**src/rtl/hazard_ctrl.sv**
```systemverilog
`default_nettype none
// ============================================================================
// Module   : hazard_ctrl
// Purpose  : Pipeline hazard controller for the five-stage MIPS core. Produces
//            the stall/flush controls for the PC and the IF/ID, ID/EX, EX/MM
//            and MM/WB registers for hazards that EX-stage forwarding cannot
//            resolve:
//              - load-use hazards (one bubble),
//              - multiply/divide occupancy (internal countdown),
//              - data-memory wait states (with a timeout watchdog),
//              - taken-branch squashing.
// Macro    : HAZ_PERF_CNT_EN - when defined, builds a 32-bit counter of
//            cycles with PC_Stall=1 on StallCnt; otherwise StallCnt is 0.
// Ports    : clk, rst_n                    clock / async active-low reset
//            ID_Rs, ID_Rt, ID_UseRs/Rt     ID source registers and use flags
//            ID_MdUse                      ID instruction touches HI/LO unit
//            EX_Rd, EX_RegWr, EX_MemRd     EX destination / write / load
//            EX_BrTaken                    branch resolved taken in EX
//            EX_MdStart, EX_MdDiv          multiply/divide issue and select
//            MM_MemReq, MM_MemAck          data-memory handshake in MM
//            *_Stall, *_Flush              pipeline register controls
//            MD_Busy, MD_Done              multiply/divide status
//            MemTimeout                    sticky memory-timeout flag
//            StallCnt                      stall-cycle counter
// Revision : 1.0 - initial release
// ============================================================================
module hazard_ctrl #(
  parameter int unsigned MULT_CYCLES = 4,
  parameter int unsigned DIV_CYCLES  = 32,
  parameter int unsigned MEM_TIMEOUT = 255
) (
  input  logic        clk,
  input  logic        rst_n,
  input  logic [4:0]  ID_Rs,
  input  logic [4:0]  ID_Rt,
  input  logic        ID_UseRs,
  input  logic        ID_UseRt,
  input  logic        ID_MdUse,
  input  logic [4:0]  EX_Rd,
  input  logic        EX_RegWr,
  input  logic        EX_MemRd,
  input  logic        EX_BrTaken,
  input  logic        EX_MdStart,
  input  logic        EX_MdDiv,
  input  logic        MM_MemReq,
  input  logic        MM_MemAck,
  output logic        PC_Stall,
  output logic        IF_ID_Stall,
  output logic        ID_EX_Stall,
  output logic        EX_MM_Stall,
  output logic        IF_ID_Flush,
  output logic        ID_EX_Flush,
  output logic        MM_WB_Flush,
  output logic        MD_Busy,
  output logic        MD_Done,
  output logic        MemTimeout,
  output logic [31:0] StallCnt
);

  // Counter load values exclude the issue cycle, which is the EX cycle itself.
  localparam logic [5:0] MULT_LOAD   = 6'(MULT_CYCLES - 1);
  localparam logic [5:0] DIV_LOAD    = 6'(DIV_CYCLES - 1);
  localparam logic [7:0] TIMEOUT_VAL = (MEM_TIMEOUT > 255) ? 8'hFF : 8'(MEM_TIMEOUT);

  logic       mem_wait;
  logic       rs_hit;
  logic       rt_hit;
  logic       load_use;
  logic       md_haz;
  logic       md_busy_int;
  logic       md_done_int;
  logic [5:0] md_cnt;
  logic [7:0] wait_cnt;
  logic [7:0] wait_inc;
  logic       timeout_flag;

  logic pc_stall;
  logic if_id_stall;
  logic id_ex_stall;
  logic ex_mm_stall;
  logic if_id_flush;
  logic id_ex_flush;
  logic mm_wb_flush;

  // --------------------------------------------------------------------------
  // Hazard conditions
  // --------------------------------------------------------------------------
  assign mem_wait = MM_MemReq & ~MM_MemAck;

  assign rs_hit   = ID_UseRs & (ID_Rs == EX_Rd);
  assign rt_hit   = ID_UseRt & (ID_Rt == EX_Rd);
  // r0 is hard-wired to zero, so a load targeting it never creates a hazard.
  assign load_use = EX_MemRd & EX_RegWr & (EX_Rd != 5'd0) & (rs_hit | rt_hit);

  assign md_busy_int = (md_cnt != 6'd0);
  assign md_done_int = (md_cnt == 6'd1);
  // In the done cycle the result is ready, so the dependent instruction may go.
  assign md_haz      = ID_MdUse & md_busy_int & ~md_done_int;

  // --------------------------------------------------------------------------
  // Control priority: memory wait, taken branch, load-use / md hazard.
  // Outputs are forced low while reset is asserted.
  // --------------------------------------------------------------------------
  always_comb begin
    pc_stall    = 1'b0;
    if_id_stall = 1'b0;
    id_ex_stall = 1'b0;
    ex_mm_stall = 1'b0;
    if_id_flush = 1'b0;
    id_ex_flush = 1'b0;
    mm_wb_flush = 1'b0;
    if (rst_n) begin
      if (mem_wait) begin
        // Freeze everything up to MM; WB receives a bubble. A taken branch
        // in EX stays there and is acted on once the pipeline advances.
        pc_stall    = 1'b1;
        if_id_stall = 1'b1;
        id_ex_stall = 1'b1;
        ex_mm_stall = 1'b1;
        mm_wb_flush = 1'b1;
      end else if (EX_BrTaken) begin
        // Squash IF and ID; the hazards of the squashed ID instruction are moot.
        if_id_flush = 1'b1;
        id_ex_flush = 1'b1;
      end else if (load_use | md_haz) begin
        // Hold IF/ID and send a bubble into EX.
        pc_stall    = 1'b1;
        if_id_stall = 1'b1;
        id_ex_flush = 1'b1;
      end
    end
  end

  assign PC_Stall    = pc_stall;
  assign IF_ID_Stall = if_id_stall;
  assign ID_EX_Stall = id_ex_stall;
  assign EX_MM_Stall = ex_mm_stall;
  assign IF_ID_Flush = if_id_flush;
  assign ID_EX_Flush = id_ex_flush;
  assign MM_WB_Flush = mm_wb_flush;

  assign MD_Busy = rst_n & md_busy_int;
  assign MD_Done = rst_n & md_done_int;

  // --------------------------------------------------------------------------
  // Multiply/divide occupancy countdown. Runs free once loaded, including
  // through memory waits. A start during a wait is not an issue: the EX
  // instruction is held and will present the start again.
  // --------------------------------------------------------------------------
  always_ff @(posedge clk or negedge rst_n) begin
    if (!rst_n) begin
      md_cnt <= 6'd0;
    end else if (md_busy_int) begin
      md_cnt <= md_cnt - 6'd1;
    end else if (EX_MdStart & ~mem_wait) begin
      md_cnt <= EX_MdDiv ? DIV_LOAD : MULT_LOAD;
    end
  end

  // --------------------------------------------------------------------------
  // Memory watchdog: saturating count of consecutive wait cycles and a sticky
  // flag that sets on the edge where the count reaches the timeout value.
  // --------------------------------------------------------------------------
  assign wait_inc = (wait_cnt == 8'hFF) ? wait_cnt : (wait_cnt + 8'd1);

  always_ff @(posedge clk or negedge rst_n) begin
    if (!rst_n) begin
      wait_cnt     <= 8'd0;
      timeout_flag <= 1'b0;
    end else begin
      wait_cnt <= mem_wait ? wait_inc : 8'd0;
      if (mem_wait && (wait_inc >= TIMEOUT_VAL)) begin
        timeout_flag <= 1'b1;
      end
    end
  end

  assign MemTimeout = timeout_flag;

  // --------------------------------------------------------------------------
  // Optional stall-cycle performance counter
  // --------------------------------------------------------------------------
`ifdef HAZ_PERF_CNT_EN
  logic [31:0] stall_cnt;

  always_ff @(posedge clk or negedge rst_n) begin
    if (!rst_n) begin
      stall_cnt <= 32'd0;
    end else if (pc_stall) begin
      stall_cnt <= stall_cnt + 32'd1;
    end
  end

  assign StallCnt = stall_cnt;
`else
  assign StallCnt = 32'd0;
`endif

endmodule
`default_nettype wire

```
**config.mk**
```make
export PLATFORM = asap7
export DESIGN_NAME = hazard_ctrl
export DESIGN_NICKNAME = d
export VERILOG_FILES = /design/src/rtl/hazard_ctrl.sv
export SDC_FILE = /design/constraint.sdc
export NUM_CORES = 1
export LEC_CHECK = 0
export ABC_CLOCK_PERIOD_IN_PS = 360
export BUFFER_PORTS_ARGS = -buffer_cell BUFx2_ASAP7_75t_R
export CORE_UTILIZATION = 29
export CORNER = TC
export DETAILED_ROUTE_END_ITERATION = 10
export GPL_TIMING_DRIVEN = 0
export HOLD_SLACK_MARGIN = 8.0
export PLACE_DENSITY = 0.53
export SLEW_MARGIN = 20
export SYNTH_ARGS = -nofsm -noshare
export SYNTH_HDL_FRONTEND = slang
export SYNTH_SLANG_ARGS = --single-unit
```
**constraint.sdc**
```tcl
# times in ps, capacitances in fF
create_clock -name clk -period 360 [get_ports clk]
set_clock_uncertainty 15 [all_clocks]
set_input_delay 36 -clock clk [delete_from_list [all_inputs] [get_ports clk]]
set_output_delay 36 -clock clk [all_outputs]
set_load 1 [all_outputs]
```
**asap7_excerpts/config.mk**
```make
# Some lines of asap7/config.mk
# A value set with ?= is a default, which the design's own settings replace.
export DONT_USE_CELLS          = *x1p*_ASAP7* *xp*_ASAP7*
export DONT_USE_CELLS          += SDF* ICG*
export IO_PLACER_H             ?= M4
export IO_PLACER_V             ?= M5
export MIN_ROUTING_LAYER       ?= M2
export MIN_CLK_ROUTING_LAYER   ?= M4
export MAX_ROUTING_LAYER       ?= M7
```
**asap7_excerpts/tech.lef**
```lef
# Some lines of asap7/lef/asap7_tech_1x_201209.lef
LAYER M1
  TYPE ROUTING ;
  DIRECTION VERTICAL ;
  PITCH 0.036 ;
  WIDTH 0.018 ;
END M1
LAYER M2
  TYPE ROUTING ;
  DIRECTION HORIZONTAL ;
  WIDTH 0.018 ;
  PITCH 0.045 0.036 ;
END M2
LAYER M3
  TYPE ROUTING ;
  DIRECTION VERTICAL ;
  PITCH 0.036 ;
  WIDTH 0.018 ;
END M3
LAYER M4
  TYPE ROUTING ;
  DIRECTION HORIZONTAL ;
  PITCH 0.048 ;
  WIDTH 0.024 ;
END M4
LAYER M5
  TYPE ROUTING ;
  DIRECTION VERTICAL ;
  PITCH 0.048 ;
  WIDTH 0.024 ;
END M5
LAYER M6
  TYPE ROUTING ;
  DIRECTION HORIZONTAL ;
  PITCH 0.064 ;
  WIDTH 0.032 ;
END M6
LAYER M7
  TYPE ROUTING ;
  DIRECTION VERTICAL ;
  PITCH 0.064 ;
  WIDTH 0.032 ;
  TYPE ROUTING ;
  DIRECTION VERTICAL ;
END M7
# Some lines of asap7/lef/asap7sc7p5t_28_R_1x_220121a.lef
SITE asap7sc7p5t
  CLASS CORE ;
  SIZE 0.054 BY 0.270 ;
END asap7sc7p5t
```
**asap7_excerpts/setRC.tcl**
```tcl
# Some lines of asap7/setRC.tcl
# Resistance in kohm and capacitance in fF, per um of wire. Final timing uses extracted values instead.
set_layer_rc -layer M2 -resistance 4.62311E-02 -capacitance 1.84542E-01
set_layer_rc -layer M3 -resistance 3.63251E-02 -capacitance 1.53955E-01
set_layer_rc -layer M4 -resistance 2.03083E-02 -capacitance 1.89434E-01
set_layer_rc -layer M5 -resistance 1.93005E-02 -capacitance 1.71593E-01
set_layer_rc -layer M6 -resistance 1.18619E-02 -capacitance 1.76146E-01
set_layer_rc -layer M7 -resistance 1.25311E-02 -capacitance 1.47030E-01
set_wire_rc -signal -resistance 3.23151E-02 -capacitance 1.73323E-01
set_wire_rc -clock -resistance 5.13971E-02 -capacitance 1.44549E-01
```
**asap7_excerpts/cells.lib**
```liberty
/* An excerpt, not the whole library; the values are those that the flow read. It holds, for a
   selection of cell families, the type with the most total area after synthesis of run 1. Some
   cells of the worst setup path after synthesis of run 1 are included. Delay tables are given for
   some arcs of that path, cut to the rows and columns near its slews and loads. Further tables are
   examples, with their first few index points only. Units and nominal conditions, the same in each
   file, are given once. Other cells, attributes and tables are omitted. */
/* asap7/lib/NLDM/asap7sc7p5t_INVBUF_RVT_TT_nldm_220122.lib.gz */
library (asap7sc7p5t_INVBUF_RVT_TT_nldm_211120) {
  delay_model : table_lookup;
  capacitive_load_unit (1,ff);
  leakage_power_unit : "1pW";
  time_unit : "1ps";
  voltage_unit : "1V";
  nom_temperature : 25;
  nom_voltage : 0.7;
  operating_conditions (PVT_0P7V_25C) {
    process : 1;
    temperature : 25;
    voltage : 0.7;
  }
  lu_table_template (delay_template_7x7_x1) {
    variable_1 : input_net_transition;
    variable_2 : total_output_net_capacitance;
  }
  power_lut_template (power_template_7x7_x1) {
    variable_1 : input_transition_time;
    variable_2 : total_output_net_capacitance;
  }
  cell (BUFx2_ASAP7_75t_R) {
    area : 0.0729;
    leakage_power () {
      value : 136.426;
    }
    pin (Y) {
      direction : output;
      function : "A";
      timing () {
        related_pin : "A";
        timing_sense : positive_unate;
        timing_type : combinational;
        cell_fall (delay_template_7x7_x1) {
          index_1 ("10, 20");
          index_2 ("2.88, 5.76, 11.52");
          values ( \
            "23.2247, 28.4881, 38.1668", \
            "26.8191, 32.0155, 41.7962" \
          );
        }
      }
      internal_power () {
        related_pin : "A";
        rise_power (power_template_7x7_x1) {
          index_1 ("5, 10");
          index_2 ("1.44, 2.88, 5.76");
          values ( \
            "0.173793, 0.182104, 0.189609", \
            "0.170148, 0.177769, 0.186268" \
          );
        }
      }
    }
    pin (A) {
      direction : input;
      capacitance : 0.534279;
      rise_capacitance : 0.534279;
      fall_capacitance : 0.53423;
    }
  }
}
/* asap7/lib/NLDM/asap7sc7p5t_OA_RVT_TT_nldm_211120.lib.gz */
library (asap7sc7p5t_OA_RVT_TT_nldm_211120) {
  lu_table_template (delay_template_7x7_x1) {
    variable_1 : input_net_transition;
    variable_2 : total_output_net_capacitance;
  }
  cell (OAI21x1_ASAP7_75t_R) {
    area : 0.11664;
    pin (Y) {
      direction : output;
      function : "(!A1 * !A2) + (!B)";
      timing () {
        related_pin : "A2";
        timing_sense : negative_unate;
        timing_type : combinational;
        cell_rise (delay_template_7x7_x1) {
          index_1 ("10, 20, 40");
          index_2 ("0.72, 1.44");
          values ( \
            "11.6909, 14.5349", \
            "14.1583, 17.2087", \
            "17.7709, 21.4119" \
          );
        }
      }
    }
    pin (A1) {
      direction : input;
      capacitance : 1.1124;
      rise_capacitance : 1.1124;
      fall_capacitance : 1.09705;
    }
    pin (A2) {
      direction : input;
      capacitance : 0.952497;
      rise_capacitance : 0.952497;
      fall_capacitance : 0.952422;
    }
    pin (B) {
      direction : input;
      capacitance : 1.25069;
      rise_capacitance : 1.24855;
      fall_capacitance : 1.25069;
    }
  }
}
/* asap7/lib/NLDM/asap7sc7p5t_SEQ_RVT_TT_nldm_220123.lib */
library (asap7sc7p5t_SEQ_RVT_TT_nldm_220123) {
  lu_table_template (delay_template_7x7) {
    variable_1 : input_net_transition;
    variable_2 : total_output_net_capacitance;
  }
  power_lut_template (passive_power_template_7x1) {
    variable_1 : input_transition_time;
  }
  cell (DFFASRHQNx1_ASAP7_75t_R) {
    area : 0.37908;
    leakage_power () {
      value : 288.555;
    }
    pin (QN) {
      direction : output;
      function : "IQN";
      timing () {
        related_pin : "CLK";
        timing_sense : non_unate;
        timing_type : rising_edge;
        cell_fall (delay_template_7x7) {
          index_1 ("5, 10, 20");
          index_2 ("2.88, 5.76");
          values ( \
            "67.2161, 80.6453", \
            "68.9454, 82.3745", \
            "72.3062, 85.7377" \
          );
        }
      }
    }
    pin (CLK) {
      direction : input;
      capacitance : 0.462899;
      rise_capacitance : 0.462899;
      fall_capacitance : 0.461096;
      internal_power () {
        when : "(!D * !RESETN * !SETN * !QN)";
        rise_power (passive_power_template_7x1) {
          index_1 ("5, 10, 20");
          values ( \
            "0.267014, 0.264108, 0.259228" \
          );
        }
      }
    }
    pin (D) {
      direction : input;
      capacitance : 0.561679;
      rise_capacitance : 0.561679;
      fall_capacitance : 0.558755;
    }
    pin (RESETN) {
      direction : input;
      capacitance : 0.73979;
      rise_capacitance : 0.73979;
      fall_capacitance : 0.737324;
    }
    pin (SETN) {
      direction : input;
      capacitance : 1.07945;
      rise_capacitance : 1.07724;
      fall_capacitance : 1.07945;
    }
    ff (IQN,IQNN) {
      clear : "!SETN";
      clocked_on : "CLK";
      next_state : "!D";
      preset : "!RESETN";
    }
  }
}
/* asap7/lib/NLDM/asap7sc7p5t_SIMPLE_RVT_TT_nldm_211120.lib.gz */
library (asap7sc7p5t_SIMPLE_RVT_TT_nldm_211120) {
  lu_table_template (delay_template_7x7_x1) {
    variable_1 : input_net_transition;
    variable_2 : total_output_net_capacitance;
  }
  cell (NOR2x2_ASAP7_75t_R) {
    area : 0.1458;
    pin (Y) {
      direction : output;
      function : "(!A * !B)";
      timing () {
        related_pin : "A";
        timing_sense : negative_unate;
        timing_type : combinational;
        cell_rise (delay_template_7x7_x1) {
          index_1 ("10, 20, 40, 80");
          index_2 ("2.88, 5.76");
          values ( \
            "13.8412, 19.5567", \
            "16.5588, 22.3175", \
            "20.3832, 27.1956", \
            "25.7308, 34.2541" \
          );
        }
      }
    }
    pin (A) {
      direction : input;
      capacitance : 1.93079;
      rise_capacitance : 1.86264;
      fall_capacitance : 1.93079;
    }
    pin (B) {
      direction : input;
      capacitance : 2.05083;
      rise_capacitance : 2.05083;
      fall_capacitance : 2.04352;
    }
  }
  cell (OR3x1_ASAP7_75t_R) {
    area : 0.08748;
    pin (Y) {
      direction : output;
      function : "(A) + (B) + (C)";
      timing () {
        related_pin : "B";
        timing_sense : positive_unate;
        timing_type : combinational;
        cell_fall (delay_template_7x7_x1) {
          index_1 ("40, 80, 160");
          index_2 ("0.72, 1.44");
          values ( \
            "35.4464, 39.0772", \
            "42.1911, 46.0072", \
            "52.2049, 56.285" \
          );
        }
      }
    }
    pin (A) {
      direction : input;
      capacitance : 0.591509;
      rise_capacitance : 0.591509;
      fall_capacitance : 0.589412;
    }
    pin (B) {
      direction : input;
      capacitance : 0.553062;
      rise_capacitance : 0.541743;
      fall_capacitance : 0.553062;
    }
    pin (C) {
      direction : input;
      capacitance : 0.553348;
      rise_capacitance : 0.540973;
      fall_capacitance : 0.553348;
    }
  }
  cell (OR5x1_ASAP7_75t_R) {
    area : 0.11664;
    pin (Y) {
      direction : output;
      function : "(A) + (B) + (C) + (D) + (E)";
      timing () {
        related_pin : "C";
        timing_sense : positive_unate;
        timing_type : combinational;
        cell_fall (delay_template_7x7_x1) {
          index_1 ("20, 40, 80");
          index_2 ("0.72, 1.44");
          values ( \
            "46.1618, 50.6988", \
            "50.0224, 54.5835", \
            "56.4011, 61.1034" \
          );
        }
      }
    }
    pin (A) {
      direction : input;
      capacitance : 0.516661;
      rise_capacitance : 0.516661;
      fall_capacitance : 0.515297;
    }
    pin (B) {
      direction : input;
      capacitance : 0.469667;
      rise_capacitance : 0.458156;
      fall_capacitance : 0.469667;
    }
    pin (C) {
      direction : input;
      capacitance : 0.468006;
      rise_capacitance : 0.456165;
      fall_capacitance : 0.468006;
    }
    pin (D) {
      direction : input;
      capacitance : 0.468636;
      rise_capacitance : 0.457041;
      fall_capacitance : 0.468636;
    }
    pin (E) {
      direction : input;
      capacitance : 0.505944;
      rise_capacitance : 0.493509;
      fall_capacitance : 0.505944;
    }
  }
  cell (XNOR2x2_ASAP7_75t_R) {
    area : 0.16038;
    leakage_power () {
      value : 236.537;
    }
    pin (Y) {
      direction : output;
      function : "(A * B) + (!A * !B)";
    }
    pin (A) {
      direction : input;
      capacitance : 0.972655;
      rise_capacitance : 0.968393;
      fall_capacitance : 0.972655;
    }
    pin (B) {
      direction : input;
      capacitance : 0.940348;
      rise_capacitance : 0.940348;
      fall_capacitance : 0.83577;
    }
  }
}
```
* Word level (Yosys, flattened, before mapping)
Cells that the tools add are included.
Cells by class: equal/unequal tests 4, bitwise gates (word level) 16, magnitude comparators 1, reduce and logical (&&, ||, !) cells 4, multiplexer cells 17, $add $sub $neg 2
Operators with widths (number):
- two-way mux 8 bit | 2
- two-way mux 1 bit | 12
- two-way mux 6 bit | 2
- AND 1 bit | 11
- equality test 5 bit | 2
- adder 8 x 1 -> 8 bit (second input constant) | 1
- equality test 8 bit (second input constant) | 1
- >= comparator 8 bit (second input constant) | 1
- equality test 6 x 1 -> 1 bit (second input constant) | 1
- nonzero test 6 bit | 1
- subtractor 6 x 1 -> 6 bit (second input constant) | 1
- two-way mux 5 bit | 1
- nonzero test 5 bit | 1
- NOT 1 bit | 3
- bitwise OR 1 bit | 2
- nonzero test 2 bit | 1
- logical AND 1 bit | 1
Storage, ports and cells: input port bits 27, output and inout port bits 42, word-level logic and storage cells 47, register bits 15

* Logic depth before layout (Yosys ltp)
Gate-level depths: netlist of run 1.
word-level depth 9, depth in mapped cells 6, mapped depth without buffers 5

* Least setup slack after synthesis of run 1
No wires, ideal clock.
kind register -> register, from reg wait_cnt[1], to reg timeout_flag (netlist: MemTimeout), cell stages (with the launch flop) 7, path slack 81.2 ps, arrival 240.6 ps, data required time 321.8 ps, buffers on the path 1, clock period less this slack 278.8 ps, setup time 23.2 ps, path through DFFASRHQNx1 -> OR3x1 -> BUFx2 -> NOR2x2 -> NOR3x2 -> OR5x1 -> OAI21x1
Between the ends: longest elaborated chain between the ends 4, elaborated cells on any way between the ends 5, classes of those cells add/sub (1); order compare (1); eq/ne (1); mux (1); reduce/logical (1)
RTL lines:
- start: declaration | RTL line 73 | logic [7:0] wait_cnt;
- start signal: assignment | RTL line 171 | wait_cnt <= mem_wait ? wait_inc : 8'd0;
- adder 8 x 1 -> 8 bit / equality test 8 bit (equally long branches) | RTL line 164 | assign wait_inc = (wait_cnt == 8'hFF) ? wait_cnt : (wait_cnt + 8'd1);
- two-way mux 8 bit * | RTL line 164
- >= comparator 8 bit * | RTL line 172 | if (mem_wait && (wait_inc >= TIMEOUT_VAL)) begin
- logical AND 1 bit * | RTL line 172
- end signal: assignment | RTL line 169 | timeout_flag <= 1'b0;
- end signal: assignment | RTL line 173 | timeout_flag <= 1'b1;
- end: declaration | RTL line 75 | logic timeout_flag;
Mark *: on every way between the ends. The rest lies on a longest branch, timed or not. A chain may end at the register's enable or synchronous reset.

* Final worst setup path of run 1
from reg md_cnt[2], to out PC_Stall
Between the ends: longest elaborated chain between the ends 8, elaborated cells on any way between the ends 10, classes of those cells eq/ne (1); mux (4); bitwise (4); reduce/logical (1)
RTL lines:
- start: declaration | RTL line 72 | logic [5:0] md_cnt;
- start signal: assignment | RTL line 154 | md_cnt <= md_cnt - 6'd1;
- start signal: assignment | RTL line 156 | md_cnt <= EX_MdDiv ? DIV_LOAD : MULT_LOAD;
- nonzero test 6 bit / equality test 6 x 1 -> 1 bit (equally long branches) | RTL line 95, 96
- AND 1 bit / NOT 1 bit (equally long branches) | RTL line 98 | assign md_haz = ID_MdUse & md_busy_int & ~md_done_int;
- AND 1 bit * | RTL line 98
- bitwise OR 1 bit * | RTL line 125 | end else if (load_use | md_haz) begin
- two-way mux 1 bit * | RTL line 125
- two-way mux 1 bit * | RTL line 121 | end else if (EX_BrTaken) begin
- two-way mux 1 bit * | RTL line 113 | if (mem_wait) begin
- two-way mux 1 bit * | RTL line 112 | if (rst_n) begin
- end: declaration | RTL line 47 | output logic PC_Stall,
Marked as above.

* Cells and area after synthesis of run 1, for the excerpt's cell types
Cells by type:
- DFFASRHQNx1 | number 15, area 5.686 um^2
- BUFx2 | number 38, area 2.770 um^2
- XNOR2x2 | number 9, area 1.443 um^2
- OR3x1 | number 5, area 0.437 um^2
- OAI21x1 | number 3, area 0.350 um^2
- OR5x1 | number 3, area 0.350 um^2
- NOR2x2 | number 1, area 0.146 um^2
- other types (21) | number 72, area 6.605 um^2
- all cells | number 146, area 17.788 um^2

* Cell delays on the worst setup path before layout of run 1
No wires, ideal clock.
Launch: kind register -> register, clock arrival at the launching flip-flop 0.0 ps
Arc by arc:
- DFFASRHQNx1 | arc CLK to QN, edges rise to fall, slew at the input 0.0 ps, fanout 5, output load 3.33 fF, arc delay 67.6 ps
- OR3x1 | arc B to Y, edges fall to fall, slew at the input 41.0 ps, fanout 1, output load 0.53 fF, arc delay 34.7 ps
- BUFx2 | arc A to Y, edges fall to fall, slew at the input 11.4 ps, fanout 8, output load 8.19 fF, arc delay 33.1 ps
- NOR2x2 | arc A to Y, edges fall to rise, slew at the input 31.6 ps, fanout 5, output load 4.48 fF, arc delay 22.3 ps
- NOR3x2 | arc C to Y, edges rise to fall, slew at the input 28.3 ps, fanout 3, output load 2.58 fF, arc delay 21.8 ps
- OR5x1 | arc C to Y, edges fall to fall, slew at the input 22.8 ps, fanout 1, output load 0.95 fF, arc delay 48.2 ps
- OAI21x1 | arc A2 to Y, edges fall to rise, slew at the input 18.1 ps, fanout 1, output load 0.56 fF, arc delay 13.0 ps
At the end point: arrival 240.6 ps, data required time 321.8 ps, path slack 81.2 ps

==> out/qor_table.md, run 1 <==
| Quantity | This run | Unit |
|:---|:---|:---|
| Detailed-route wire length per cell | 1.23 | um |
| Total placed instance area | 24.0 | um^2 |
| Layout cell share with drive strength beyond 1 | 0.464 | - |
| Routed M2 length | 120 | um |
| I/O pins | 69 | - |
| GPL Wtd Cong | 0.528 | - |
| Slew at the pin closest to its max-slew limit | 82.1 | ps |
| Post-synthesis sequential area ratio | 0.320 | - |
| Core Util, Final | 0.418 | - |
| Mean post-synth cell area | 0.122 | um^2 |
| Status | finished clean | - |
| Sum Neg Setup Slack | 0 | ps |
| Area of the die | 96.6 | um^2 |
| Critical path required time | 309 | ps |
| Final setup violation count | 0 | - |
| Total power after layout | 0.173 | mW |
| Number of synthesized register bits | 15 | - |
| Via count normalized by instance count | 4.74 | - |
| Unrepaired setup endpoints after global routing | false | - |
| Max Cap Violations | 0 | - |
| Category of the critical setup timing path | reg -> out | - |
| Die width | 9.83 | um |
| Row count | 28 | - |
| Inserted Diodes | 0 | - |
| Clock sink count | 15 | - |
| Iteration-0 DRC count of the detailed router | 28 | - |
| Final net count | 261 | - |
| Fill cell count | 325 | - |
| Share of the clock period used by the worst path | 0.878 | - |
| Count of buffers inserted at the top-level ports | 36 | - |
| Highest Clock Rate | 3160 | MHz |
| Largest fanout on the critical path | 5 | - |
| Routed length on M4 | 52 | um |
| Die extent in y | 9.83 | um |
| Number of global-route vias before repair | 1303 | - |
| Yosys warns | 1 | - |
| Global-route wire length before repair | 572 | um |
| Placement Setup Slack | 69.2 | ps |
| Headroom to the max-slew limit | 0.743 | - |
| Starting Density | 0.303 | - |
| Kind of path behind the tightest hold check | in -> reg | - |
| Clock transition at the register clock pins on the worst setup and hold paths after CTS | 29 | ps |
| Root cell of the clock tree | BUFx2_ASAP7_75t_R | - |
| Remaining design rule violation count | 0 | - |
| Final Hold Vio Count | 0 | - |
| Post-layout min period | 316 | ps |
| CTS H-tree depth | 1 | - |
| Detailed-routed wire length on M3 | 158 | um |
| Placeable core region | 58.8 | um^2 |
| Pin count of the biggest net entering global routing | 16 | - |
| Power Density | 7030 | nW/um^2 |
| Post-Synthesis Cells | 146 | - |
| CP Launch Type | flip-flop | - |
| Leakage power | 18.8 | nW |
| Total half-perimeter wirelength after legalization and detailed placement | 305 | um |
| Final design instance area without fill | 24.6 | um^2 |
| Critical Path AT | 265 | ps |
| Clock buffers created by TritonCTS | 3 | - |
| Area growth syn-to-layout | 38.2 | % |
| Synthesized cell area | 17.8 | um^2 |
| GRT Residual Overflow | 0 | - |
| Maximum clock insertion buffer count | 2 | - |
| Synth unique cells | 28 | - |
| Overall global routing resource usage | 0.0458 | - |
| Critical Path End Type | output port | - |
| Vias after detailed routing | 1371 | - |
| Peak VDD IR | 1.93 | mV |
| Number of gates given a new drive strength after cts | 0 | - |
| Total count of max-transition violations in the final report | 0 | - |
| Minimum setup slack in the final design | 43.8 | ps |
| Total Wirelength | 356 | um |
| Clock tree from TritonCTS | built | - |
| First drt pass iteration count | 3 | - |
| Number of nets with antenna violations after routing | 0 | - |
| Worst-Skew Late Latency | 43 | ps |
==> repair_timing <==
item,CTS,global route
hold endpoints to repair,15,0
hold buffers,2,0
setup buffers,0,0
==> cell families (layout without fill, tap and decap cells) <==
group / Yosys count / count (layout) / share of synthesized area
simple gates: 45 / 45 / 0.255
xor+xnor: 10 / 10 / 0.0902
flops: 15 / 15 / 0.320
other cells: 2 / 47 / 0.00492
buf+inv: 52 / 94 / 0.196
compound gates: 22 / 22 / 0.134
==> cell usage after synthesis <==
library cell             number  area share
AND2x2_ASAP7_75t_R            6       0.030
AND3x1_ASAP7_75t_R           10       0.049
AND4x1_ASAP7_75t_R            6       0.034
AND5x1_ASAP7_75t_R            2       0.013
AO21x1_ASAP7_75t_R            7       0.034
AOI21x1_ASAP7_75t_R           4       0.026
AOI22x1_ASAP7_75t_R           1      0.0082
BUFx2_ASAP7_75t_R            38        0.16
BUFx6f_ASAP7_75t_R            1      0.0082
DFFASRHQNx1_ASAP7_75t_R      15        0.32
INVx1_ASAP7_75t_R            13       0.032
NAND2x1_ASAP7_75t_R           4       0.020
NOR2x1_ASAP7_75t_R            2      0.0098
NOR2x2_ASAP7_75t_R            1      0.0082
NOR3x1_ASAP7_75t_R            1      0.0090
NOR3x2_ASAP7_75t_R            1       0.016
OA211x2_ASAP7_75t_R           2       0.013
OA21x2_ASAP7_75t_R            4       0.023
OA222x2_ASAP7_75t_R           1      0.0098
OAI21x1_ASAP7_75t_R           3       0.020
OR2x2_ASAP7_75t_R             2      0.0098
OR3x1_ASAP7_75t_R             5       0.025
OR4x1_ASAP7_75t_R             2       0.011
OR5x1_ASAP7_75t_R             3       0.020
TIEHIx1_ASAP7_75t_R           1      0.0025
TIELOx1_ASAP7_75t_R           1      0.0025
XNOR2x2_ASAP7_75t_R           9       0.081
XOR2x2_ASAP7_75t_R            1      0.0090
==> layout by cell type, fill, tap and decap left out, drive strengths merged, types with 2 or more instances in the layout <==
| cell type | synthesis | final |
|---|---|---|
| OA211 | 2 | 2 |
| OA21 | 4 | 4 |
| XNOR2 | 9 | 9 |
| OR3 | 5 | 5 |
| OR2 | 2 | 2 |
| AO21 | 7 | 7 |
| AND5 | 2 | 2 |
| OAI21 | 3 | 3 |
| INV | 13 | 13 |
| NOR3 | 2 | 2 |
| BUF | 39 | 81 |
| OR4 | 2 | 2 |
| OR5 | 3 | 3 |
| DFFASRHQN | 15 | 15 |
| AND3 | 10 | 10 |
| AOI21 | 4 | 4 |
| NAND2 | 4 | 4 |
| NOR2 | 3 | 3 |
| AND4 | 6 | 6 |
| TIELO | 1 | 32 |
| TIEHI | 1 | 15 |
| AND2 | 6 | 6 |
==> registers in the layout (all words and copies together) (netlist names) <==
name	count
md_cnt	6
MemTimeout	1
wait_cnt	8
==> critical path: stages, from the launching register on <==
cell and delay, ps:
DFFASRHQNx1_ASAP7_75t_R 79, AND4x1_ASAP7_75t_R 40, NAND2x1_ASAP7_75t_R 15, AO21x1_ASAP7_75t_R 24, AO21x1_ASAP7_75t_R 25, BUFx2_ASAP7_75t_R 20, BUFx2_ASAP7_75t_R 19
==> report_power, final <==
part           leakage, nW  total [mW]  internal, mW  switching [mW]
clock network        0.512      0.0365        0.0202          0.0163
logic                 15.9      0.0786        0.0428          0.0358
registers             2.37      0.0576        0.0491         0.00852
==> routing by layer <==
metal  track usage  share of wire  vias up
M7               0              0        -
M5          0.0247          0.067        0
M3          0.0830           0.44       94
M2          0.0877           0.34      661
M1               -              -      585
M6               0              0        0
M4          0.0320           0.15       31
==> through the flow <==
step	hold slack, ps	std cells
floorplan	-0.163	191
global placement	37.5	283
detailed placement	37.5	283
CTS	11.5	289
global route	12.2	289
finish	12.5	289
==> final cells by class <==
type                    instances  area [um^2]  share of cell area
flip-flops and latches         15         5.69               0.231
inverters                      13        0.569              0.0231
clock buffers                   4        0.423              0.0172
plain buffers                  39         2.92               0.119
well taps                      56         1.63              0.0664
multi-input cells              77         8.53               0.347
repair buffers                 38         2.77               0.113
tie cells                      47         2.06              0.0836
==> final timing paths <==
path | start | end | slack [ps] | depth (start not counted)
worst min-delay path | EX_MdStart | md_cnt[0] | 13 | 3
min in group asynchronous | rst_n | wait_cnt[5] | 25 | 3
worst min register to register | MemTimeout | MemTimeout | 39 | 1
worst max register to register | wait_cnt[1] | MemTimeout | 69 | 6
max in group asynchronous | rst_n | MemTimeout | 280 | 3
worst max-delay path | md_cnt[2] | PC_Stall | 44 | 6
Power figures use the tool's default switching activity.
==> run 2: changes to the inputs <==
Settings changed: CORE_MARGIN set to 2, CTS_BUF_LIST set to BUFx16f_ASAP7_75t_R.
==> run 2 against run 1 <==
Against the previous run: total power grew 25%; cell count shrank 0.35%; register-to-register slack gained 3 ps; critical path type unchanged; combinational power is essentially flat; core utilization grew 0.87 points; via count grew 0.58%; clock power grew 120%; maximum frequency grew 4.6%; design area grew 2.1%; die area grew 45%; global-route usage shrank 0.81 points; setup slack gained 14 ps.
==> out/qor_table.md, run 2 (same netlist as run 1, synthesis figures left out) <==
| Quantity | This run | Unit |
|:---|:---|:---|
| Number of gates given a new drive strength after cts | 0 | - |
| Most common cell after layout, fill and taps aside | BUFx2_ASAP7_75t_R | - |
| Worst-Skew Late Latency | 35 | ps |
| Final setup violation count | 0 | - |
| Status | finished clean | - |
| Area of the die | 140 | um^2 |
| Placement Setup Slack | 69.2 | ps |
| Count of buffers inserted at the top-level ports | 36 | - |
| M2 layer usage reported by global route | 0.0697 | - |
| Vias after detailed routing | 1379 | - |
| M4 demand-to-capacity share in global routing | 0.0344 | - |
| Clock tree from TritonCTS | built | - |
| Clock buffers created by TritonCTS | 3 | - |
| Remaining design rule violation count | 0 | - |
| Total placed instance area | 24.0 | um^2 |
| Via count normalized by instance count | 4.79 | - |
| Final design instance area without fill | 25.1 | um^2 |
| Routed M2 length | 150 | um |
| Unrepaired setup endpoints after global routing | false | - |
| CP Launch Type | flip-flop | - |
| Largest delay share family, worst path | flip-flops | - |
| Minimum setup slack in the final design | 57.6 | ps |
| Highest-utilization routing layer at the global route stage | M2 | - |
| Slew at the pin closest to its max-slew limit | 92.2 | ps |
| Root cell of the clock tree | BUFx16f_ASAP7_75t_R | - |
| Kind of path behind the tightest hold check | in -> async | - |
| Peak VDD IR | 2.63 | mV |
| GR M3 Demand/Resource | 0.0644 | - |
| Clock transition at the register clock pins on the worst setup and hold paths after CTS | 9 | ps |
| Final net count | 260 | - |
| Headroom to the max-slew limit | 0.712 | - |
| Max Cap Violations | 0 | - |
| Starting Density | 0.303 | - |
| Number of global-route vias before repair | 1345 | - |
| Total half-perimeter wirelength after legalization and detailed placement | 370 | um |
| Critical Path End Type | output port | - |
| Total Wirelength | 425 | um |
| Post-Layout Cell Count | 288 | - |
| Detailed-routed wire length on M3 | 169 | um |
| First drt pass iteration count | 2 | - |
| Sum of buffers and inverters on the critical path | 2 | - |
| Share of the clock period used by the worst path | 0.840 | - |
| Largest fanout on the critical path | 5 | - |
| Category of the critical setup timing path | reg -> out | - |
| Area growth syn-to-layout | 41.1 | % |
| Cells along the critical path | AND4x1 > NAND2x1 > AO21x1 > AO21x1 > BUFx2 > BUFx2 | - |
| Core Util, Final | 0.427 | - |
| Total count of max-transition violations in the final report | 0 | - |
| Detailed-route wire length per cell | 1.48 | um |
| I/O pins | 69 | - |
| Critical Path AT | 251 | ps |
| Largest register FFs | 8 | - |
| Clock sink count | 15 | - |
| Pin count of the biggest net entering global routing | 24 | - |
| Postcts setup bufs | 0 | - |
| Iteration-0 DRC count of the detailed router | 20 | - |
| Number of nets with antenna violations after routing | 0 | - |
| Total power after layout | 0.216 | mW |
| GPL Wtd Cong | 0.534 | - |
| Die extent in y | 11.8 | um |
| Global-route wire length before repair | 670 | um |
| Die width | 11.8 | um |
| Final Hold Vio Count | 0 | - |
| Row count | 28 | - |
| Inserted Diodes | 0 | - |
| Leakage power | 19.8 | nW |
| Critical path required time | 309 | ps |
| Cell count after placement | 283 | - |
| Most frequent cells in the layout | BUFx2_ASAP7_75t_R, TIELOx1_ASAP7_75t_R, DFFASRHQNx1_ASAP7_75t_R, TIEHIx1_ASAP7_75t_R, INVx1_ASAP7_75t_R | - |
| CTS H-tree depth | 1 | - |
| Power Density | 8590 | nW/um^2 |
| Placeable core region | 58.8 | um^2 |
| Routed length on M4 | 72 | um |
| Hold Slack | 12.5 | ps |
| Overall global routing resource usage | 0.0377 | - |
| Top register by number of flip-flops | wait_cnt | - |
| Largest stage delay, worst path | 72 | ps |
| Highest Clock Rate | 3310 | MHz |
| Sum Neg Setup Slack | 0 | ps |
| Cell type of the slowest stage on the worst timing path | DFFASRHQNx1_ASAP7_75t_R | - |
| Post-layout min period | 302 | ps |
| GRT Residual Overflow | 0 | - |
| Layout cell share with drive strength beyond 1 | 0.457 | - |
| Maximum clock insertion buffer count | 2 | - |
| Hold buffers post-CTS | 1 | - |
[run 2: path summary, 6_finish.rpt]
kind / from / endpoint / slack [ps] / depth (start not counted)
max: md_cnt[2] / PC_Stall / 58 / 6
min: rst_n / wait_cnt[1] / 13 / 2
max reg2reg: wait_cnt[1] / MemTimeout / 72 / 6
min reg2reg: MemTimeout / MemTimeout / 40 / 1
max in group asynchronous: rst_n / md_cnt[1] / 295 / 2
min in group clk: EX_MdStart / md_cnt[0] / 28 / 3
[run 2: area by class of cell]
type                    instances  area (um^2)
plain buffers                  39         2.92
flip-flops and latches         15         5.69
fillers                       332         33.7
clock buffers                   3        0.962
well taps                      56         1.63
multi-input cells              77         8.53
clock inverters                 1       0.0437
inverters                      13        0.569
repair buffers                 37         2.70
tie cells                      47         2.06
[run 2: power by group]
part	leakage [nW]	total [mW]	switching [mW]	internal [mW]
Clock	1.56	0.0788	0.0207	0.0581
Combinational	15.9	0.0783	0.0356	0.0427
Sequential	2.37	0.0584	0.00862	0.0498
Total	19.8	0.216	0.0650	0.151
[run 2: routing by layer]
metal,up-vias,part of all wire
M7,-,0
M6,0,0
M5,0,0.078
M4,33,0.17
M3,93,0.40
M2,670,0.35
M1,583,-
[run 2: worst register-to-register path, stage delays in order (launching register included)]
cell and delay, ps:
DFFASRHQNx1_ASAP7_75t_R 73, OR3x1_ASAP7_75t_R 36, BUFx2_ASAP7_75t_R 34, NOR2x2_ASAP7_75t_R 26
NOR3x2_ASAP7_75t_R 24, OR5x1_ASAP7_75t_R 49, OAI21x1_ASAP7_75t_R 13
==> run 3: changes to the inputs <==
Settings changed: ABC_AREA set to 1, ABC_CLOCK_PERIOD_IN_PS 360 to 280, PLACE_DENSITY 0.53 to 0.52.
Clock period 360 ps to 280 ps, I/O delays scaled along.
==> run 3 against run 2 <==
Against the previous run: sequential share of layout area shrank 2.0 points; clock-buffer cell count is the same; critical endpoint unchanged; cell count grew 8.0%; clock power grew 29%.
==> out/qor_table.md, run 3 <==
| Quantity | This run | Unit |
|:---|:---|:---|
| Largest register FFs | 8 | - |
| Yosys warns | 1 | - |
| Area of the multi-input gates | 10.4 | um^2 |
| Kind of path behind the tightest hold check | in -> reg | - |
| Clock transition at the register clock pins on the worst setup and hold paths after CTS | 9 | ps |
| CTS H-tree depth | 1 | - |
| Largest fanout on the critical path | 2 | - |
| Most common cell after layout, fill and taps aside | BUFx2_ASAP7_75t_R | - |
| Cells along the critical path | AND5x2 > NOR2x1 > AOI21x1 > OAI21x1 > BUFx2 > BUFx2 | - |
| Most frequently used cell type in the post-synthesis netlist | BUFx2_ASAP7_75t_R | - |
| Total Wirelength | 431 | um |
| Sum of buffers and inverters on the critical path | 2 | - |
| Core Util, Final | 0.431 | - |
| Count of buffers inserted at the top-level ports | 36 | - |
| GPL Wtd Cong | 0.517 | - |
| Pin count of the biggest net entering global routing | 16 | - |
| GR M3 Demand/Resource | 0.0702 | - |
| Overall global routing resource usage | 0.0367 | - |
| Critical Path End Type | output port | - |
| Via count normalized by instance count | 4.63 | - |
| Unrepaired setup endpoints after global routing | false | - |
| Synth unique cells | 26 | - |
| Share of the clock period used by the worst path | 0.967 | - |
| Row count | 29 | - |
| Final design instance area without fill | 27.5 | um^2 |
| Vias after detailed routing | 1440 | - |
| Final setup violation count | 0 | - |
| Number of synthesized register bits | 15 | - |
| Starting Density | 0.306 | - |
| I/O pins | 69 | - |
| Area growth syn-to-layout | 40.7 | % |
| Highest Clock Rate | 3690 | MHz |
| Most frequent cells in the layout | BUFx2_ASAP7_75t_R, TIELOx1_ASAP7_75t_R, INVx1_ASAP7_75t_R | - |
| Detailed-route wire length per cell | 1.39 | um |
| Number of nets with antenna violations after routing | 0 | - |
| Root cell of the clock tree | BUFx16f_ASAP7_75t_R | - |
| Synthesized cell area | 19.6 | um^2 |
| Total half-perimeter wirelength after legalization and detailed placement | 382 | um |
| Layout cell share with drive strength beyond 1 | 0.458 | - |
| Top register by number of flip-flops | wait_cnt | - |
| Total count of max-transition violations in the final report | 0 | - |
| Critical Path AT | 228 | ps |
| Largest delay share family, worst path | flip-flops | - |
| Slew at the pin closest to its max-slew limit | 69.9 | ps |
| CP Launch Type | flip-flop | - |
| Post-Synthesis Cells | 160 | - |
| Peak VDD IR | 3.33 | mV |
| Async set-reset flop share out of synthesis | 1.00 | - |
| GRT Residual Overflow | 0 | - |
| Post-synthesis sequential area ratio | 0.291 | - |
| Main synth FF type | DFFASRHQNx1_ASAP7_75t_R | - |
| Clock tree from TritonCTS | built | - |
| Post-layout min period | 271 | ps |
| Highest-utilization routing layer at the global route stage | M3 | - |
| First drt pass iteration count | 2 | - |
| M2 layer usage reported by global route | 0.0593 | - |
| Category of the critical setup timing path | reg -> out | - |
| M4 demand-to-capacity share in global routing | 0.0247 | - |
| Iteration-0 DRC count of the detailed router | 11 | - |
| Clock sink count | 15 | - |
| Number of global-route vias before repair | 1428 | - |
| Remaining design rule violation count | 0 | - |
| Area of the die | 149 | um^2 |
| Leakage power | 21.1 | nW |
| Total area of sequential cells | 5.69 | um^2 |
| Mean post-synth cell area | 0.122 | um^2 |
| Status | finished clean | - |
| Post-synth top area cell | DFFASRHQNx1_ASAP7_75t_R | - |
| Inserted Diodes | 0 | - |
| Maximum clock insertion buffer count | 2 | - |
| Share of the synthesized area in the top cell type | 0.291 | - |
| Critical path required time | 237 | ps |
| Top cells by area in the synthesized netlist | DFFASRHQNx1_ASAP7_75t_R, BUFx2_ASAP7_75t_R, NOR2x1_ASAP7_75t_R | - |
| Final Hold Vio Count | 0 | - |
| Fill cell count | 373 | - |
| Placeable core region | 63.8 | um^2 |
| Headroom to the max-slew limit | 0.782 | - |
| Max Cap Violations | 0 | - |
| Sum Neg Setup Slack | 0 | ps |
| Largest stage delay, worst path | 60 | ps |
| Clock buffers created by TritonCTS | 3 | - |
| Final net count | 281 | - |
| Cell seen most often among critical-path stages | BUFx2_ASAP7_75t_R | - |
| Leading post-synthesis cells by instance count | BUFx2_ASAP7_75t_R, INVx1_ASAP7_75t_R, DFFASRHQNx1_ASAP7_75t_R, NOR2x1_ASAP7_75t_R, NAND2x1_ASAP7_75t_R | - |
| Die width | 12.2 | um |
| Total placed instance area | 25.9 | um^2 |
| Power Density | 11000 | nW/um^2 |
| Worst-Skew Late Latency | 36 | ps |
| Global-route wire length before repair | 701 | um |
| Die extent in y | 12.2 | um |
| Cell type of the slowest stage on the worst timing path | DFFASRHQNx1_ASAP7_75t_R | - |
## run 3: repair_timing
item | in CTS | in global routing
hold buffers | 2 | 0
resized for setup | 0 | 0
pin swaps | 1 | 0
setup buffers | 5 | 1
setup endpoints to repair | 1 | 1
hold endpoints to repair | 15 | 0
## run 3: final cells by class
class / instances / area share
tie: 47 / 0.0747
inverter: 19 / 0.0313
clock inverter: 1 / 0.00159
tap: 58 / 0.0614
buffer: 35 / 0.0927
clock buffer: 3 / 0.0350
sequential: 15 / 0.207
timing repair buffer: 44 / 0.120
multi-input combinational: 89 / 0.377
## run 3: cell families after synthesis
family / Yosys count / synth area share
DFF: 15 / 0.291
xor gates and xnor gates: 12 / 0.0999
AOI/OAI and AO/OA: 18 / 0.103
other: 2 / 0.00447
and+or+nand+nor: 59 / 0.328
buffers and inverters: 54 / 0.174
## run 3: through the flow
stage          setup WS, ps  hold WS, ps  power (mW)  cells
2_1_floorplan          39.3        -8.16       0.164    205
3_3_place_gp           27.0         28.9       0.185    299
3_5_place_dp           26.1         29.3       0.185    299
4_1_cts                7.07         14.5       0.300    310
5_1_grt               0.591         15.9       0.315    311
6_report               9.27         14.4       0.302    311
## run 3: worst min-delay path, cell delays in order
cell                 delay (ps)
BUFx2_ASAP7_75t_R            15
INVx1_ASAP7_75t_R             6
OR3x1_ASAP7_75t_R            19
NAND2x1_ASAP7_75t_R           9
## run 3: routing by layer
metal / routed length, um / up-vias
M1: - / 594
M2: 124 / 693
M3: 196 / 100
M4: 48 / 53
M5: 62 / 0
M6: 0 / 0
M7: 0 / -
## run 3: path summary, 6_finish.rpt
check,slack [ps],to,cells past startpoint,start
hold reg to reg,41,MemTimeout,1,MemTimeout
hold / removal,14,md_cnt[2],4,EX_MdDiv
setup / recovery,9,PC_Stall,6,md_cnt[4]
max in group asynchronous,199,wait_cnt[4],3,rst_n
min in group asynchronous,30,md_cnt[4],3,rst_n
setup reg to reg,29,MemTimeout,7,wait_cnt[5]
## run 3: report_power, final
group | internal [mW] | switching [mW]
registers | 0.0628 | 0.0119
logic | 0.0673 | 0.0579
clock network | 0.0746 | 0.0271
total | 0.205 | 0.0968
